File: src/rtl/vpg_mode_ctrl.sv
// -----------------------------------------------------------------------------
// vpg_mode_ctrl
//
// Owns the eight live timing registers that drive the HDMI pattern generator
// and sequences a glitch-free video mode change:
//   wait for a frame boundary -> hold generator in reset -> request pixel-PLL
//   reconfiguration -> load new timing -> wait for PLL lock -> settle ->
//   release the generator.
//
// Ports:
//   clk, reset        controller clock and synchronous active-high reset
//   mode_req          one-cycle request strobe, only honoured while idle
//   mode_sel          requested mode (0=640x480, 1=1920x1080, 2=1280x720,
//                     3=custom shadow set)
//   cfg_we/addr/data  write port for the custom shadow timing registers
//   vpg_vs            generator vsync, already synchronised to clk
//   pll_req/pll_mode  PLL reconfiguration request (level) and target mode
//   pll_ack           PLL reconfigured and locked
//   gen_rst_n         active-low reset to the generator
//   h_*/v_*           live timing registers
//   cur_mode          mode currently loaded into the live registers
//   busy              high whenever a sequence (or boot settle) is running
//   done              one-cycle pulse on return to idle
//   err               sticky flags: bit0 frame timeout, bit1 PLL timeout
// -----------------------------------------------------------------------------
module vpg_mode_ctrl #(
   parameter int unsigned SETTLE_CYCLES = 16,
   parameter int unsigned FRAME_TIMEOUT = 2000000,
   parameter int unsigned PLL_TIMEOUT   = 1000000
) (
   input  logic        clk,
   input  logic        reset,
   input  logic        mode_req,
   input  logic [1:0]  mode_sel,
   input  logic        cfg_we,
   input  logic [2:0]  cfg_addr,
   input  logic [11:0] cfg_data,
   input  logic        vpg_vs,
   output logic        pll_req,
   output logic [1:0]  pll_mode,
   input  logic        pll_ack,
   output logic        gen_rst_n,
   output logic [11:0] h_total,
   output logic [11:0] h_sync,
   output logic [11:0] h_start,
   output logic [11:0] h_end,
   output logic [11:0] v_total,
   output logic [11:0] v_sync,
   output logic [11:0] v_start,
   output logic [11:0] v_end,
   output logic [1:0]  cur_mode,
   output logic        busy,
   output logic        done,
   output logic [1:0]  err
);

   typedef enum logic [2:0] {
      S_IDLE,
      S_WAIT_FRAME,
      S_HOLD,
      S_LOAD,
      S_WAIT_PLL,
      S_SETTLE
   } state_t;

   // Timing sets packed as [7:0][11:0]; element 0 is h_total, element 7 is v_end.
   localparam logic [7:0][11:0] MODE0 = {12'd514, 12'd34, 12'd1, 12'd524,
                                         12'd781, 12'd141, 12'd95, 12'd799};
   localparam logic [7:0][11:0] MODE1 = {12'd1120, 12'd40, 12'd4, 12'd1124,
                                         12'd2109, 12'd189, 12'd43, 12'd2199};
   localparam logic [7:0][11:0] MODE2 = {12'd744, 12'd24, 12'd4, 12'd749,
                                         12'd1537, 12'd257, 12'd39, 12'd1649};

   localparam logic [31:0] FRAME_LAST  = 32'(FRAME_TIMEOUT - 1);
   localparam logic [31:0] PLL_LAST    = 32'(PLL_TIMEOUT - 1);
   localparam logic [31:0] SETTLE_LAST = 32'(SETTLE_CYCLES - 1);

   state_t            state_q, state_d;
   logic [31:0]       cnt_q, cnt_d;
   logic [31:0]       cnt_inc;
   logic [1:0]        tgt_q, tgt_d;
   logic              vs_prev_q, vs_prev_d;
   logic [7:0][11:0]  live_q, live_d;
   logic [7:0][11:0]  shadow_q, shadow_d;
   logic [7:0][11:0]  tgt_set;
   logic [1:0]        cur_mode_q, cur_mode_d;
   logic              pll_req_q, pll_req_d;
   logic [1:0]        pll_mode_q, pll_mode_d;
   logic              gen_rst_n_q, gen_rst_n_d;
   logic              done_q, done_d;
   logic [1:0]        err_q, err_d;
   logic              vs_rise;

   // Timing set selected by the latched target mode; mode 3 uses the shadow copy.
   always_comb begin
      tgt_set = MODE0;
      unique case (tgt_q)
         2'd0:    tgt_set = MODE0;
         2'd1:    tgt_set = MODE1;
         2'd2:    tgt_set = MODE2;
         default: tgt_set = shadow_q;
      endcase
   end

   // Next-state logic for the sequencer and all registered outputs.
   // The counter saturates and is cleared on every state entry.
   always_comb begin
      state_d     = state_q;
      cnt_inc     = (cnt_q == 32'hFFFF_FFFF) ? cnt_q : cnt_q + 32'd1;
      cnt_d       = cnt_inc;
      tgt_d       = tgt_q;
      vs_prev_d   = vpg_vs;
      live_d      = live_q;
      shadow_d    = shadow_q;
      cur_mode_d  = cur_mode_q;
      pll_req_d   = pll_req_q;
      pll_mode_d  = pll_mode_q;
      gen_rst_n_d = gen_rst_n_q;
      done_d      = 1'b0;
      err_d       = err_q;
      vs_rise     = vpg_vs & ~vs_prev_q;

      // Shadow writes are accepted in every state; they reach the live
      // registers only through a later load.
      if (cfg_we) begin
         shadow_d[cfg_addr] = cfg_data;
      end

      unique case (state_q)
         S_IDLE: begin
            cnt_d = 32'd0;
            if (mode_req) begin
               tgt_d   = mode_sel;
               err_d   = 2'b00;
               state_d = S_WAIT_FRAME;
            end
         end
         S_WAIT_FRAME: begin
            // A vsync edge wins over a simultaneous timeout.
            if (vs_rise || (cnt_q == FRAME_LAST)) begin
               if (!vs_rise) begin
                  err_d[0] = 1'b1;
               end
               gen_rst_n_d = 1'b0;
               pll_req_d   = 1'b1;
               pll_mode_d  = tgt_q;
               cnt_d       = 32'd0;
               state_d     = S_HOLD;
            end
         end
         S_HOLD: begin
            cnt_d   = 32'd0;
            state_d = S_LOAD;
         end
         S_LOAD: begin
            live_d     = tgt_set;
            cur_mode_d = tgt_q;
            cnt_d      = 32'd0;
            state_d    = S_WAIT_PLL;
         end
         S_WAIT_PLL: begin
            if (pll_ack || (cnt_q == PLL_LAST)) begin
               if (!pll_ack) begin
                  err_d[1] = 1'b1;
               end
               pll_req_d = 1'b0;
               cnt_d     = 32'd0;
               state_d   = S_SETTLE;
            end
         end
         S_SETTLE: begin
            if (cnt_q == SETTLE_LAST) begin
               gen_rst_n_d = 1'b1;
               done_d      = 1'b1;
               cnt_d       = 32'd0;
               state_d     = S_IDLE;
            end
         end
         default: begin
            cnt_d   = 32'd0;
            state_d = S_IDLE;
         end
      endcase
   end

   // State registers. Reset drops straight into SETTLE so boot releases the
   // generator without a PLL handshake.
   always_ff @(posedge clk) begin
      if (reset) begin
         state_q     <= S_SETTLE;
         cnt_q       <= 32'd0;
         tgt_q       <= 2'd0;
         vs_prev_q   <= 1'b0;
         live_q      <= MODE0;
         shadow_q    <= MODE0;
         cur_mode_q  <= 2'd0;
         pll_req_q   <= 1'b0;
         pll_mode_q  <= 2'd0;
         gen_rst_n_q <= 1'b0;
         done_q      <= 1'b0;
         err_q       <= 2'b00;
      end else begin
         state_q     <= state_d;
         cnt_q       <= cnt_d;
         tgt_q       <= tgt_d;
         vs_prev_q   <= vs_prev_d;
         live_q      <= live_d;
         shadow_q    <= shadow_d;
         cur_mode_q  <= cur_mode_d;
         pll_req_q   <= pll_req_d;
         pll_mode_q  <= pll_mode_d;
         gen_rst_n_q <= gen_rst_n_d;
         done_q      <= done_d;
         err_q       <= err_d;
      end
   end

   assign h_total   = live_q[0];
   assign h_sync    = live_q[1];
   assign h_start   = live_q[2];
   assign h_end     = live_q[3];
   assign v_total   = live_q[4];
   assign v_sync    = live_q[5];
   assign v_start   = live_q[6];
   assign v_end     = live_q[7];
   assign cur_mode  = cur_mode_q;
   assign pll_req   = pll_req_q;
   assign pll_mode  = pll_mode_q;
   assign gen_rst_n = gen_rst_n_q;
   assign done      = done_q;
   assign err       = err_q;
   assign busy      = (state_q != S_IDLE);

endmodule

File: config.mk
export PLATFORM = ihp-sg13g2
export DESIGN_NAME = vpg_mode_ctrl
export DESIGN_NICKNAME = d
export VERILOG_FILES = /design/src/rtl/vpg_mode_ctrl.sv
export SDC_FILE = /design/constraint.sdc
export NUM_CORES = 1
export LEC_CHECK = 0
export ABC_AREA = 0
export BUFFER_PORTS_ARGS = -buffer_cell sg13g2_buf_2
export CAP_MARGIN = 20
export CORE_MARGIN = 20
export CORE_UTILIZATION = 25
export DETAILED_ROUTE_END_ITERATION = 10
export SYNTH_ARGS = -nofsm -noshare
export SYNTH_HDL_FRONTEND = slang
export SYNTH_SLANG_ARGS = --single-unit
File: constraint.sdc
create_clock -name clk -period 1.91 [get_ports clk]
set_input_delay 0.382 -clock clk [delete_from_list [all_inputs] [get_ports clk]]
set_output_delay 0.382 -clock clk [all_outputs]
set_load 0.01 [all_outputs]
==> flow_metrics.env <==
export IMPL_tns_ns=0
export IMPL_antenna_found_initial=0
export IMPL_period_needed_ns=1.72
export IMPL_vias=9364
export IMPL_die_h_um=325
export IMPL_period_share_pct=90.0
export IMPL_worstMarginPinSlew_ns=0.447
export IMPL_drc=0
export IMPL_initial_core_util_pct=25.5
export IMPL_clock_sinks=239
export IMPL_vdd_drop_max_uv=16900
export IMPL_grt_usage_pct=5.79
export IMPL_dp_hpwl_mm=37.6
export IMPL_wl_mm=47.6
export IMPL_ios=129
export IMPL_synth_seq_cells=239
export IMPL_rsz0062_at_grt="false"
export IMPL_area_delta_synth_final_pct=22.9
export IMPL_cts_root_buffer="buf_16"
export IMPL_drive_gt1_share_pct=12.1
export IMPL_place_area_um2=23200
export IMPL_wl_per_cell_um=29.0
export IMPL_cts_tree="done"
export IMPL_status="finished clean"
export IMPL_fillers=5267
export IMPL_drv_slew=0
export IMPL_ant_nets=0
export IMPL_num_antenna_cells=0
export IMPL_crit_required_ns=2.04
export IMPL_cts_htree_levels=3
export IMPL_synth_common_cells="nand2_1, dfrbpq_1, a21oi_1"
export IMPL_synth_seq_area_share_pct=57.5
export IMPL_hold_viol=0
export IMPL_fp_dieW_um=325
export IMPL_yosysUniqueCellTypes=33
export IMPL_hp_class="in2reg"
export IMPL_cts_buffers=39
export IMPL_io_buffer_count=128
export IMPL_cts_buffer_depth=3
export IMPL_power_mw=11.6
export IMPL_yosys_warnings=1
export IMPL_yosys_area_top_type="dfrbpq_1"
export IMPL_clk_pin_slew_ns=0.02
export IMPL_layout_setup_ws_ns=0.192
export IMPL_preCtsSetupSlack_ns=0.206
export IMPL_grt_overflow_total=0
export IMPL_gp_congestion=0.504
export IMPL_hold_buffers=0
export IMPL_pwr_density_cell_nw_per_um2=464
export IMPL_fin_area_um2=25000
export IMPL_syn_area_um2=20400
export IMPL_finClkSkew_ns=0.00572
export IMPL_metal4_length_mm=1.14
export IMPL_cp_end_kind="flip-flop"
export IMPL_ctsResizeCount=0
export IMPL_postCtsSetupBuffers=0
export IMPL_avgSynthCellArea_um2=16.6
export IMPL_avgViaCountPerCell=5.70
export IMPL_fmax_mhz=582
export IMPL_cap_violations=0
export IMPL_setup_viol=0
export IMPL_drv_fanout=0
export IMPL_wl_metal3_mm=21.9
export IMPL_final_cells=1642
export IMPL_core_area_um2=79800
export IMPL_taps=0
export IMPL_drtIter0Drc=415
export IMPL_nets=1664
export IMPL_grt_pass1_vias=9534
export IMPL_dp_cells=1600
export IMPL_yosysTopAreaCellShare_pct=57.5
export IMPL_drt_first_pass_iters=5
export IMPL_grt_max_degree=9
export IMPL_hold_slack_ns=0.289
export IMPL_rows=74
export IMPL_wl_metal2_mm=24.5
export IMPL_yosys_cell_count_top_type="nand2_1"
export IMPL_critical_path_peak_fanout=7
export IMPL_synthCells=1225
export IMPL_routed_top_layer="Metal4"
export IMPL_arrival_ns=1.85
export IMPL_die_area_um2=106000
export IMPL_p_leak_nw=3530
export IMPL_synth_flop_cell="dfrbpq_1"
export IMPL_final_core_util_pct=31.4
export IMPL_ys_top_cells_by_area="dfrbpq_1, nand2_1, a21oi_1"
export IMPL_relSlewSlack_pct=82.2
export IMPL_critPathKind="reg2reg"
export IMPL_grt_first_pass_wirelength_mm=70.7
export IMPL_clkLatencyLatePin_ns=0.26
export IMPL_crit_path_start_kind="flip-flop"
[layout make-up]
| type | instances | area [µm²] | area share (%) |
|---|---|---|---|
| Sequential cell | 239 | 11700 | 46.8 |
| Multi-Input combinational cell | 855 | 7480 | 29.9 |
| Timing Repair Buffer | 258 | 2190 | 8.75 |
| Clock buffer | 41 | 1860 | 7.43 |
| Tie cell | 239 | 1730 | 6.93 |
| Inverter | 9 | 49.0 | 0.196 |
| Clock inverter | 1 | 5.44 | 0.0218 |
[worst paths after layout]
kind,from,end,slack (ns),depth (start not counted)
worst min register to register,v_total[11]$_SDFFE_PP0P_,v_total[11]$_SDFFE_PP0P_,0.29,2
worst max register to register,cnt_q[0]$_SDFF_PP0_,cnt_q[0]$_SDFF_PP0_,0.19,7
worst max-delay path,cnt_q[0]$_SDFF_PP0_,cnt_q[0]$_SDFF_PP0_,0.19,7
worst min-delay path,vpg_vs,vs_prev_q$_SDFF_PP0_,0.29,2
[worst max-delay path: stages, from the launching register on]
cell and delay [ns]:
dfrbpq_1 0.23, nand4_1 0.21, nor4_2 0.29, and3_1 0.20, nand4_1 0.19, buf_1 0.21
buf_1 0.17, a21oi_1 0.09
[cells in the final DEF (no fill, tap or decap), types with 33 or more instances in the layout]
cell type,netlist,final
a21oi_1,198,198
buf_1,104,116
buf_16,4,41
buf_2,7,136
dfrbpq_1,239,239
nand2_1,324,324
nand3_1,104,104
nor2_1,43,43
nor3_1,33,33
tiehi,1,239
[cells by family (layout without fill, tap and decap cells)]
kind of cell | Yosys count | after routing | share of synthesized area [%]
other | 1 | 239 | 0.0356
muxes | 3 | 3 | 0.267
AOI/OAI and AO/OA | 233 | 233 | 10.8
xor gates and xnor gates | 16 | 16 | 1.14
buffers and inverters | 130 | 309 | 5.76
and+or+nand+nor | 603 | 603 | 24.5
DFF | 239 | 239 | 57.5
[where the power goes]
part / switching (mW) / internal [mW]
Clock: 1.54 / 3.12
Sequential: 0.0215 / 6.67
Combinational: 0.194 / 0.0606
Total: 1.76 / 9.86
[flip-flops by register name (all words and copies together) (netlist names)]
name / cells
v_sync: 12
gen_rst_n: 1
h_start: 12
pll_req: 1
state_q: 3
shadow_q: 96
v_end: 12
h_sync: 12
tgt_q: 2
pll_mode: 2
h_end: 12
cur_mode: 2
v_start: 12
vs_prev_q: 1
done: 1
cnt_q: 32
err: 2
v_total: 12
h_total: 12
[per-layer routing]
layer / global-route usage, % / vias to the layer above
Metal5: 0 / -
Metal4: 0 / 0
Metal3: 9.60 / 176
Metal2: 14.0 / 4306
Metal1: - / 4882
No activity file was read; power rests on OpenSTA's default activity.
